$ cat src/rtl/mux_pkg.sv
// Shared types and helpers for the streaming multiplexer family.
package mux_pkg;

    typedef enum logic {
        MODE_FIXED = 1'b0,
        MODE_RR    = 1'b1
    } mux_mode_e;

    // Index width for a given channel count; never narrower than one bit.
    function automatic int sel_width(input int num_ch);
        return (num_ch <= 2) ? 1 : $clog2(num_ch);
    endfunction

endpackage

$ cat src/rtl/rr_arbiter.sv
// Rotating-priority arbiter: picks the first requester at or after the
// pointer and moves the pointer past the winner when told to advance.
// The lock input holds the pointer where it is on an advancing beat.
module rr_arbiter
    import mux_pkg::*;
#(
    parameter int NUM_CH = 4
) (
    input  logic                             clk,
    input  logic                             rst_n,
    input  logic [NUM_CH-1:0]                req,
    input  logic                             advance,
    input  logic                             lock,
    output logic [sel_width(NUM_CH)-1:0]     grant,
    output logic                             grant_valid
);

    localparam int SELW = sel_width(NUM_CH);

    logic [SELW-1:0] ptr;

    // Scan requests cyclically starting at the pointer; first hit wins.
    always_comb begin
        int idx;
        grant       = '0;
        grant_valid = 1'b0;
        idx         = 0;
        for (int k = 0; k < NUM_CH; k++) begin
            idx = int'(ptr) + k;
            if (idx >= NUM_CH) begin
                idx = idx - NUM_CH;
            end
            if (!grant_valid && req[idx]) begin
                grant       = SELW'(idx);
                grant_valid = 1'b1;
            end
        end
    end

    // Pointer moves just past the winner, wrapping at the last channel.
    always_ff @(posedge clk or negedge rst_n) begin
        if (!rst_n) begin
            ptr <= '0;
        end else if (advance && !lock) begin
            ptr <= (int'(grant) == NUM_CH - 1) ? '0 : grant + 1'b1;
        end
    end

endmodule

$ cat src/rtl/mux_stream_rr.sv
// N-channel streaming multiplexer with a registered output stage.
// Selection is either a fixed external index or round-robin among valid
// channels. Define MUX_LOCK_EN to keep a channel granted until its
// in_last beat (packet lock); without it arbitration is per beat.
module mux_stream_rr
    import mux_pkg::*;
#(
    parameter int WIDTH  = 8,
    parameter int NUM_CH = 4
) (
    input  logic                          clk,
    input  logic                          rst_n,
    input  logic                          mode,
    input  logic [sel_width(NUM_CH)-1:0]  sel,
    input  logic [NUM_CH-1:0]             in_valid,
    input  logic [NUM_CH*WIDTH-1:0]       in_data,
    input  logic [NUM_CH-1:0]             in_last,
    output logic [NUM_CH-1:0]             in_ready,
    output logic                          out_valid,
    output logic [WIDTH-1:0]              out_data,
    output logic [sel_width(NUM_CH)-1:0]  out_sel,
    input  logic                          out_ready
);

    localparam int SELW = sel_width(NUM_CH);

    mux_mode_e         mode_e;
    logic [NUM_CH-1:0] arb_req;
    logic [SELW-1:0]   arb_grant;
    logic              arb_grant_valid;
    logic              arb_hold;
    logic              locked;
    logic [SELW-1:0]   fix_grant;
    logic              fix_grant_valid;
    logic [SELW-1:0]   grant;
    logic              grant_valid;
    logic              load;
    logic [WIDTH-1:0]  grant_data;

    assign mode_e = mux_mode_e'(mode);

`ifdef MUX_LOCK_EN
    logic [SELW-1:0] lock_ch;

    // While locked only the locked channel may request the arbiter.
    always_comb begin
        arb_req = '0;
        for (int i = 0; i < NUM_CH; i++) begin
            arb_req[i] = in_valid[i] && (!locked || int'(lock_ch) == i);
        end
    end

    // Mid-packet beats keep the round-robin pointer parked.
    always_comb begin
        arb_hold = 1'b0;
        for (int i = 0; i < NUM_CH; i++) begin
            if (int'(grant) == i) begin
                arb_hold = !in_last[i];
            end
        end
    end

    // Lock opens on a non-last beat and closes on the last beat.
    always_ff @(posedge clk or negedge rst_n) begin
        if (!rst_n) begin
            locked  <= 1'b0;
            lock_ch <= '0;
        end else if (load) begin
            locked  <= arb_hold;
            lock_ch <= grant;
        end
    end
`else
    logic unused_last;

    assign unused_last = ^in_last;
    assign locked      = 1'b0;
    assign arb_req     = in_valid;
    assign arb_hold    = 1'b0;
`endif

    rr_arbiter #(
        .NUM_CH (NUM_CH)
    ) u_arb (
        .clk         (clk),
        .rst_n       (rst_n),
        .req         (arb_req),
        .advance     (load && mode_e == MODE_RR),
        .lock        (arb_hold),
        .grant       (arb_grant),
        .grant_valid (arb_grant_valid)
    );

    // Fixed-mode pick: the selected channel if it exists and is valid.
    always_comb begin
        fix_grant       = sel;
        fix_grant_valid = 1'b0;
        for (int i = 0; i < NUM_CH; i++) begin
            if (int'(sel) == i) begin
                fix_grant_valid = in_valid[i];
            end
        end
    end

    // Mode mux; an open packet lock overrides mode and sel.
    always_comb begin
        if (locked || mode_e == MODE_RR) begin
            grant       = arb_grant;
            grant_valid = arb_grant_valid;
        end else begin
            grant       = fix_grant;
            grant_valid = fix_grant_valid;
        end
    end

    // Load when granted and the output register is empty or draining.
    assign load = rst_n && grant_valid && (!out_valid || out_ready);

    // Ready to the granted channel only, and data mux for the winner.
    always_comb begin
        in_ready   = '0;
        grant_data = '0;
        for (int i = 0; i < NUM_CH; i++) begin
            if (int'(grant) == i) begin
                in_ready[i] = load;
                grant_data  = in_data[i*WIDTH +: WIDTH];
            end
        end
    end

    // Output register: load replaces, otherwise drain empties it.
    always_ff @(posedge clk or negedge rst_n) begin
        if (!rst_n) begin
            out_valid <= 1'b0;
            out_data  <= '0;
            out_sel   <= '0;
        end else if (load) begin
            out_valid <= 1'b1;
            out_data  <= grant_data;
            out_sel   <= grant;
        end else if (out_valid && out_ready) begin
            out_valid <= 1'b0;
        end
    end

endmodule

$ cat config.mk
export PLATFORM = ihp-sg13g2
export DESIGN_NAME = mux_stream_rr
export DESIGN_NICKNAME = d
export VERILOG_FILES = /design/src/rtl/mux_pkg.sv /design/src/rtl/rr_arbiter.sv /design/src/rtl/mux_stream_rr.sv
export SDC_FILE = /design/constraint.sdc
export NUM_CORES = 1
export LEC_CHECK = 0
export BUFFER_PORTS_ARGS = -buffer_cell sg13g2_buf_2
export CAP_MARGIN = 25
export CELL_PAD_IN_SITES_DETAIL_PLACEMENT = 2
export CELL_PAD_IN_SITES_GLOBAL_PLACEMENT = 2
export CORE_MARGIN = 17
export CORE_UTILIZATION = 27
export CTS_CLUSTER_DIAMETER = 100
export DETAILED_ROUTE_END_ITERATION = 12
export HOLD_SLACK_MARGIN = 0.05
export PLACE_DENSITY_LB_ADDON = 0.1
export SETUP_SLACK_MARGIN = 0.1
export SLEW_MARGIN = 20
export SYNTH_ARGS = -nofsm -noshare
export SYNTH_HDL_FRONTEND = slang
export SYNTH_SLANG_ARGS = --single-unit
$ cat constraint.sdc
create_clock -name clk -period 1.1 [get_ports clk]
set_clock_uncertainty 0.05 [all_clocks]
set_input_delay 0.055 -clock clk [delete_from_list [all_inputs] [get_ports clk]]
set_output_delay 0.055 -clock clk [all_outputs]
set_load 0.03 [all_outputs]
==> results of run 1 <==
## where the power goes
group / switching [uW] / total, uW / internal [uW]
Combinational: 623 / 1280 / 655
Sequential: 62.3 / 884 / 822
Clock: 121 / 225 / 104
## per-stage QoR
stage | setup slack, ns | std cells
after floorplan | -0.0345 | 153
after global placement | -0.138 | 245
after detailed placement | -0.227 | 245
after CTS | -0.271 | 271
after global routing | -0.405 | 274
final | -0.325 | 274
## flip-flops by register name, summed over array words and instances (netlist names)
name,count
u_arb.ptr,2
out_sel,2
out_valid,1
out_data,8
## worst reg2reg max path: cells and delay by family (launching register included)
kind / cells / stage delay [ns]
multiplexers: 2 / 0.30
AO/OA/AOI/OAI: 3 / 0.27
buffers and inverters: 3 / 0.27
AND/OR/NAND/NOR: 1 / 0.15
flip-flops: 1 / 0.22
## worst paths after layout
kind	cells past startpoint	end
min	3	out_data[0]$_DFFE_PN0P_
min in group asynchronous	2	u_arb.ptr[0]$_DFFE_PN0P_
min reg2reg	2	out_sel[0]$_DFFE_PN0P_
max in group asynchronous	3	out_data[5]$_DFFE_PN0P_
max reg2reg	9	out_data[7]$_DFFE_PN0P_
max	9	in_ready[0]
## cell families after synthesis
group                     share of synthesized area [%]
AOI/OAI and AO/OA                                  21.8
buffers and inverters                              9.90
muxes                                              17.4
and+or+nand+nor                                    22.7
DFF                                                27.6
xor gates and xnor gates                          0.629
## cells in the mapped netlist (all sizes together)
master and number:
mux4 6, nand3b 3, and2 5, xnor2 1
dfrbpq 13, buf 9, nand2 9, and4 3
nand3 2, nand2b 4, nor3 3, inv 16
mux2 9, or2 3, and3 4, a21o 3
a22oi 14, a21oi 12, nor2 6, nor2b 5
nand4 6, o21ai 9, a221oi 8
## routing by layer
| metal | wire, um | GRT usage (%) |
|---|---|---|
| Metal2 | 4720 | 19.1 |
| Metal3 | 3440 | 10.5 |
| Metal5 | 0 | 0 |
| Metal4 | 258 | 0.444 |
## cell type report
cell class	instances	area [um^2]	area share [%]
timing repair buffer	126	1240	35.2
sequential	13	640	18.1
clock buffer	3	43.5	1.23
clock inverter	1	5.44	0.154
multi-input combinational	115	1520	42.9
inverter	16	87.1	2.46
## timing repair
action / in CTS / in global routing
setup buffers: 17 / 3
setup endpoints to repair: 16 / 16
resized for setup: 19 / 12
hold buffers: 5 / 0
hold endpoints to repair: 3 / 0
pin swaps: 25 / 19
==> results.md, run 1 <==
- Startpoint Class: register
- Seq/Total Area, Yosys: 27.6%
- Vias/cell: a little over 6
- Cell count after synthesis: 153
- Routed len/inst: 30.7 um
- Mapped Area: about 2300 um^2
- Routed WL: approximately 8.4 mm
- Starting Density: 28.8%
- CTS Sinks: 13
- CTS clk-pin slew, worst paths: 0.06 ns
- Synth top area cells: dfrbpq_1 (28%), mux4_1 (9.9%), a22oi_1 (6.6%), a221oi_1 (5.0%), mux2_2 (4.3%)
- Max-Slew Margin vs Limit: between 90% and 100%
- Post-layout utilization of the core: 44.2%
- Fill count: 567
- Initial DRC Count: 126
- Max Cap Viol: 0
- Antenna cells: 0
- NumNets Final: between 300 and 400
- Crit path time final: 1.43 ns
- WP data required: 1.00 ns
- Tap Count: 0
- Min-delay src: in_data[0]
- Yosys top cell by area: dfrbpq_1
- Worst vdd rail ir drop: just under 7 mV
- Pwr Total: 2390 uW
- Status: finished with violations
- Antenna violations before repair: 0
- Maximum clock rate: ~700 MHz
- Final setup vio count: 16
- Pins over their fanout limit: 0
- CP Launch Point: u_arb.ptr[0]$_DFFE_PN0P_
- Critical-path cell list: nand3b_1 -> nand3_1 -> buf_4 -> buf_8 -> o21ai_1 -> o21ai_1 -> buf_2 -> nor2b_2 -> buf_8
- Via Count: 1653
- Skew-Pair Late Insertion Delay: between 0.15 and 0.2 ns
- Lkg Pwr: a little under 0.3 uW
- Crit. End Element: output pin
- Rows: 23
- Synth unique cells: 32
- Hold Slack: 0.0619 ns
- Design area: between 3000 and 4000 um^2
- Max Root-Sink Buffers: 2
- Max stage delay cell, worst path: dfrbpq_2
- Total grt overflow: 0
- Flops & latches, synth: 13
- RSZ-0062 raised after global routing: yes
- Cell Pwr Density: 674 nW/um^2
- Area after DPL: 3090 um^2
- Die Y: 126 um
- Core area: 8010 um^2
- Commonest non-fill, non-tap cell in the layout: buf_2
- Top delay family on crit path: buffers and inverters
- Buf/Inv on CP: 4
- Final WS setup: -0.325 ns
- Hold WC Path Type: input port to register
- Reg-to-reg startpoint: u_arb.ptr[1]$_DFFE_PN0P_
- Post-Syn Nets: around 200
- Fin crit share: 130%
- Most frequent cells in the layout: buf_2 (65), buf_1 (43), inv_1 (17)
- DRC violations left: 0
- Worst path arrival time: 1.32 ns
- Pin count of the biggest net entering global routing: 9
- Ys Warns: 1
- Hpwl dp: between 6 and 7 mm
- Routability congestion estimate: approximately 0.5
- FF-to-FF setup slack: -0.28 ns
- Type of the worst setup path: register to output pin
- Tot GR Track Use: 7.25%
- Layout area overhead: 53.3%
- Failing checks: negative setup slack
- CTS tree: built
- Hold Fails Final Rpt: 0
- Share of layout cells above drive strength 1: 40.9%
- Max-slew violation count: 0
- DRT Pass-1 Iters: 4
- Total Neg Setup Slack: -3.47 ns
- Avg Inst Size Synth: 15.1 um^2
- Least-Margin Pin Slew: around 0.21 ns
- Wire length of the first global-routing pass: 12.8 mm
- Post-synth top area share: approximately 28%
- Die extent in x: 126 um
- Die Area: approximately 16000 um^2
- Crit path max fanout: 6
- CTS Buf Count: 3
- CTS root buffer: buf_4
- H-tree levels: 1
- Number of global-route vias before repair: 1818
- IO buf count: 56
- IO Count: slightly above 60
- Max stage delay on crit path: 0.23 ns
- Final ANT Viol Nets: 0
(Power assumes the default switching activity.)
==> inputs of run 2 (changes only) <==
- CORE_UTILIZATION: 27 -> 30
- SLEW_MARGIN: 20 -> unset
- clock period: 1.1 -> 1.37 ns (I/O delays scaled with it)
==> run 2 against run 1 <==
  * The flow still finishes with violations (negative setup slack)
  * Global-route usage decreased by 0.52 points
  * Die area down 7.4%
  * First-iteration DRC count down 16%
  * Non-clock buffer count fell by 29
  * Routed wire length fell by 10%
  * Final cell count shrank 11%
  * Critical endpoint is now out_data[4]$_DFFE_PN0P_
==> results.md, run 2 (synthesized netlist as in run 1, its figures left out) <==
- Type of the worst setup path: register to register
- Final setup vio count: 4
- FF-to-FF path depth: 9
- Hold Fails Final Rpt: 0
- Max Cap Viol: 0
- Least-Margin Pin Slew: roughly 0.26 ns
- Fill count: roughly 520
- Final WS setup: -0.0257 ns
- FF-to-FF setup slack: -0.03 ns
- Routed WL: roughly 7.5 mm
- Post-Place Worst Slack: around 0.0046 ns
- Reg-to-reg startpoint: u_arb.ptr[1]$_DFFE_PN0P_
- Number of global-route vias before repair: 1631
- Pin count of the biggest net entering global routing: 9
- Crit path max fanout: 7
- Fin crit share: 102%
- Core area: around 7300 um^2
- Vias/cell: a little over 6
- IO Count: 61
- Hold WC Path Type: input port to register
- Busiest grt layer: Metal2
- Max Root-Sink Buffers: 2
- Wire length of the first global-routing pass: 11.1 mm
- CTS root buffer: buf_4
- Tot GR Track Use: 6.73%
- Die extent in x: 122 um
- Metal2 WL: 4.13 mm
- Startpoint Class: register
- Total grt overflow: 0
- CTS clk-pin slew, worst paths: 0.05 ns
- CTS Buf Count: 3
- Final ANT Viol Nets: 0
- Pwr Total: around 1800 uW
- Antenna violations before repair: 0
- Status: finished with violations
- Metal2 Usage GRT: 17.1%
- Metal3 wire length: 3.31 mm
- Grt Metal3 use: 10.6%
- DRT Pass-1 Iters: 4
- Failing checks: negative setup slack
- Die Y: about 120 um
- Commonest non-fill, non-tap cell in the layout: buf_2
- Skew-Pair Late Insertion Delay: 0.18 ns
- Lkg Pwr: ~0.27 uW
- Layout area overhead: 36.7%
- Maximum clock rate: 716 MHz
- Crit. End Element: register
- Area after DPL: about 2800 um^2
- Total Neg Setup Slack: -0.0593 ns
- NumNets Final: between 200 and 300
- RSZ-0062 raised after global routing: yes
- Routed wl Metal4: 106 um
- Share of layout cells above drive strength 1: 37.6%
- IO buf count: 56
- Most frequent cells in the layout: buf_2 (62), buf_1 (29), inv_1 (17)
- Worst hold endpoint: out_valid$_DFFE_PN0P_
- Hpwl dp: 5.94 mm
- Routed len/inst: 30.8 um
- Starting Density: about a third
- Hold Slack: roughly 0.049 ns
- Min-delay src: out_ready
- Cell Pwr Density: 573 nW/um^2
- WP data required: 1.37 ns
- Tap Count: 0
- Largest regs: out_data: 8 flops, out_sel: 2 flops, u_arb.ptr: 2 flops
- Reg-to-reg endpoint: out_data[4]$_DFFE_PN0P_
- Initial DRC Count: 106
- GR Metal4 Demand/Resource: 0%
- Rows: 22
- CTS Sinks: 13
- Crit path time final: 1.40 ns
- Worst vdd rail ir drop: between 5 and 6 mV
- Die Area: 14800 um^2
- H-tree levels: 1
- Pins over their fanout limit: 0
- Design area: ~3200 um^2
- Max-slew violation count: 0
- Register Area: 640 um^2
- DRC violations left: 0
- Worst path arrival time: 1.39 ns
- Max FFs per register: 8
- Cell depth of the worst min-delay path: 3
- Area of the multi-input gates: approximately 1500 um^2
- Via Count: roughly 1500
- Antenna cells: 0
- Routability congestion estimate: a little over 0.5
- Top reg by flops: out_data
- CTS tree: built
- Max-Slew Margin vs Limit: roughly 90%
- Hold-fix buffers at CTS: 0
## run 2: how the worst max path moves through the flow
| stage | start | to | slack, ns | depth (start not counted) |
|---|---|---|---|---|
| 2_1_floorplan | u_arb.ptr[1]$_DFFE_PN0P_ | in_ready[0] | 0.18 | 5 |
| 3_3_place_gp | u_arb.ptr[1]$_DFFE_PN0P_ | out_data[2]$_DFFE_PN0P_ | 0.04 | 7 |
| 3_5_place_dp | u_arb.ptr[1]$_DFFE_PN0P_ | out_data[3]$_DFFE_PN0P_ | 0.005 | 7 |
| 4_1_cts | u_arb.ptr[1]$_DFFE_PN0P_ | in_ready[0] | -0.01 | 6 |
| 5_1_grt | u_arb.ptr[1]$_DFFE_PN0P_ | out_data[4]$_DFFE_PN0P_ | -0.14 | 9 |
| 6_report | u_arb.ptr[1]$_DFFE_PN0P_ | out_data[4]$_DFFE_PN0P_ | -0.03 | 9 |
## run 2: worst max-delay path, cell delays in order (launching register included)
cell and delay [ns]:
dfrbpq_2 0.24, mux2_1 0.17, o21ai_1 0.12, buf_1 0.11, buf_2 0.07, buf_2 0.07
or2_2 0.11, nand4_1 0.13, and4_1 0.13, a22oi_1 0.07
## run 2: per-layer routing
metal	up-vias	part of all wire, %
Metal1	775	-
Metal3	22	44
Metal4	0	1.4
Metal5	-	0
Metal2	726	55
## run 2: cell type report
| type | count | area share (%) |
|---|---|---|
| multi-input cells | 115 | 46.7 |
| repair buffers | 97 | 28.7 |
| flip-flops and latches | 13 | 20.3 |
| inverters | 16 | 2.76 |
| clock buffers | 3 | 1.38 |
| clock inverters | 1 | 0.172 |
## run 2: through the flow
step           utilization [%]  std cells
2_1_floorplan                -        153
3_3_place_gp              38.8        217
3_5_place_dp              38.8        217
4_1_cts                   41.1        231
5_1_grt                   43.5        245
6_report                  43.5        245
## run 2: what timing repair did
item / 4_1_cts / 5_1_grt
setup buffers: 10 / 14
pin swaps: 12 / 16
setup endpoints to repair: 12 / 14
resized for setup: 10 / 14
## run 2: power by group
part / switching (uW) / internal, uW / total [uW]
combinational: 474 / 450 / 924
sequential: 53.2 / 661 / 714
clock: 87.9 / 83.2 / 171
==> inputs of run 3 (changes only) <==
- RECOVER_POWER: unset -> 25
==> run 3 against run 2 <==
  * The flow still finishes with violations (negative setup slack)
  * Worst hold slack barely moved
  * Clock power barely moved
  * Non-clock buffer count did not move
  * Count of clock-buffer cells in the layout did not move
  * Global-route usage did not move
==> results.md, run 3 (synthesized netlist as in run 1, its figures left out) <==
- Status: finished with violations
- Failing checks: negative setup slack
- DRT Pass-1 Iters: 4
- Via Count: 1523
- Routability congestion estimate: 0.504
- Antenna violations before repair: 0
- Crit path time final: 1.40 ns
- Final WS setup: -0.0255 ns
- Crit. End Element: register
- Critical-path cell list: mux2_1 -> o21ai_1 -> buf_1 -> buf_2 -> buf_2 -> or2_2 -> nand4_1 -> and4_1 -> a22oi_1
- Placed Instances: 217
- Crit path top cell by count: buf_2
- H-tree levels: 1
- Die extent in x: 122 um
- Worst path arrival time: ~1.4 ns
- Tap Count: 0
- CTS Buf Count: 3
- Maximum clock rate: 717 MHz
- Core area: 7260 um^2
- Lkg Pwr: around 0.27 uW
- Rows: 22
- Die Area: 14800 um^2
- Most frequent cells in the layout: buf_2 (61), buf_1 (30), inv_1 (17)
- DRC violations left: 0
- Tot GR Track Use: approximately 6.7%
- Fin crit share: 102%
- Top reg by flops: out_data
- CTS Sinks: 13
- Final Non-Filler Cells: 245
- Hold Slack: 0.0495 ns
- Total grt overflow: 0
- Vias/cell: ~6.2
- Final ANT Viol Nets: 0
- Max FFs per register: 8
- Least-Margin Pin Slew: 0.256 ns
- Layout area overhead: 36.6%
- Share of layout cells above drive strength 1: 37.1%
- Starting Density: 31.8%
- Post-Place Worst Slack: 0.00462 ns
- Routed len/inst: 30.8 um
- Skew-Pair Late Insertion Delay: 0.18 ns
- CTS root buffer: buf_4
- Wire length of the first global-routing pass: around 11 mm
- RSZ-0062 raised after global routing: yes
- Cell Pwr Density: 573 nW/um^2
- Largest regs: out_data: 8 flops, out_sel: 2 flops, u_arb.ptr: 2 flops
- Total Neg Setup Slack: -0.0587 ns
- Number of global-route vias before repair: 1631
- Buf/Inv on CP: 3
- Commonest non-fill, non-tap cell in the layout: buf_2
- Antenna cells: 0
- Pin count of the biggest net entering global routing: 9
- Hold WC Path Type: input port to register
- Routed WL: between 7 and 8 mm
- Hold Fails Final Rpt: 0
- Crit path max fanout: 7
- Max Cap Viol: 0
- Worst vdd rail ir drop: 5.30 mV
- CTS tree: built
- IO buf count: 56
- Max-slew violation count: 0
- Die Y: 122 um
- Max-Slew Margin vs Limit: 89.8%
- Pins over their fanout limit: 0
- NumNets Final: between 200 and 300
- CTS clk-pin slew, worst paths: 0.05 ns
- Max stage delay cell, worst path: dfrbpq_2
- Hpwl dp: slightly below 6 mm
- WP data required: roughly 1.4 ns
- Final setup vio count: 4
- Max stage delay on crit path: 0.24 ns
- Initial DRC Count: between 100 and 150
- IO Count: 61
- Top delay family on crit path: simple AND/OR/NAND/NOR gates
- Startpoint Class: register
- Type of the worst setup path: register to register
- Max Root-Sink Buffers: 2
==> run 3: layout make-up <==
| cell class | count | area (um^2) |
|---|---|---|
| repair buffers | 97 | 904 |
| multi-input cells | 115 | 1480 |
| clock inverters | 1 | 5.44 |
| flip-flops and latches | 13 | 640 |
| fillers | 520 | 4110 |
| inverters | 16 | 87.1 |
| clock buffers | 3 | 43.5 |
==> run 3: repair_timing <==
item / in CTS / in global routing
gates resized for setup: 10 / 14
setup buffers: 10 / 14
setup endpoints to repair: 12 / 14
hold buffers: 0 / 0
pin swaps: 12 / 16
==> run 3: worst paths after layout <==
check	from	end	slack, ns	cells after the start
worst max-delay path	u_arb.ptr[1]$_DFFE_PN0P_	out_data[4]$_DFFE_PN0P_	-0.03	9
worst min-delay path	out_ready	out_valid$_DFFE_PN0P_	0.05	3
worst max register to register	u_arb.ptr[1]$_DFFE_PN0P_	out_data[4]$_DFFE_PN0P_	-0.03	9
worst min register to register	out_sel[0]$_DFFE_PN0P_	out_sel[0]$_DFFE_PN0P_	0.24	2
max in group asynchronous	rst_n	out_valid$_DFFE_PN0P_	0.79	2
min in group asynchronous	rst_n	u_arb.ptr[1]$_DFFE_PN0P_	0.18	1
==> run 3: per-stage QoR <==
step	utilization [%]	power, uW	area, um^2
finish	43.4	1810	3160
global route	43.4	1920	3160
CTS	41.1	1700	2980
detailed placement	38.8	1470	2820
global placement	38.8	1440	2820
floorplan	-	1220	2310
==> run 3: power by group <==
| group | internal [uW] | total [uW] | switching (uW) |
|---|---|---|---|
| registers | 661 | 714 | 53.2 |
| logic | 450 | 924 | 474 |
| clock network | 83.2 | 171 | 87.9 |
| total | 1190 | 1810 | 615 |
==> run 3: worst reg2reg max path, stage delays in order (launching register included) <==
cell and delay [ns]:
dfrbpq_2 0.24, mux2_1 0.18, o21ai_1 0.12, buf_1 0.11, buf_2 0.07, buf_2 0.07
or2_2 0.11, nand4_1 0.13, and4_1 0.13, a22oi_1 0.07
==> run 3: metal layers <==
metal	share of wire, %	vias up	track usage (%)	wire (um)
Metal5	0	-	0	0
Metal4	1.4	0	0	106
Metal2	55	726	17.1	4130
Metal3	44	22	10.6	3310
Metal1	-	775	-	-
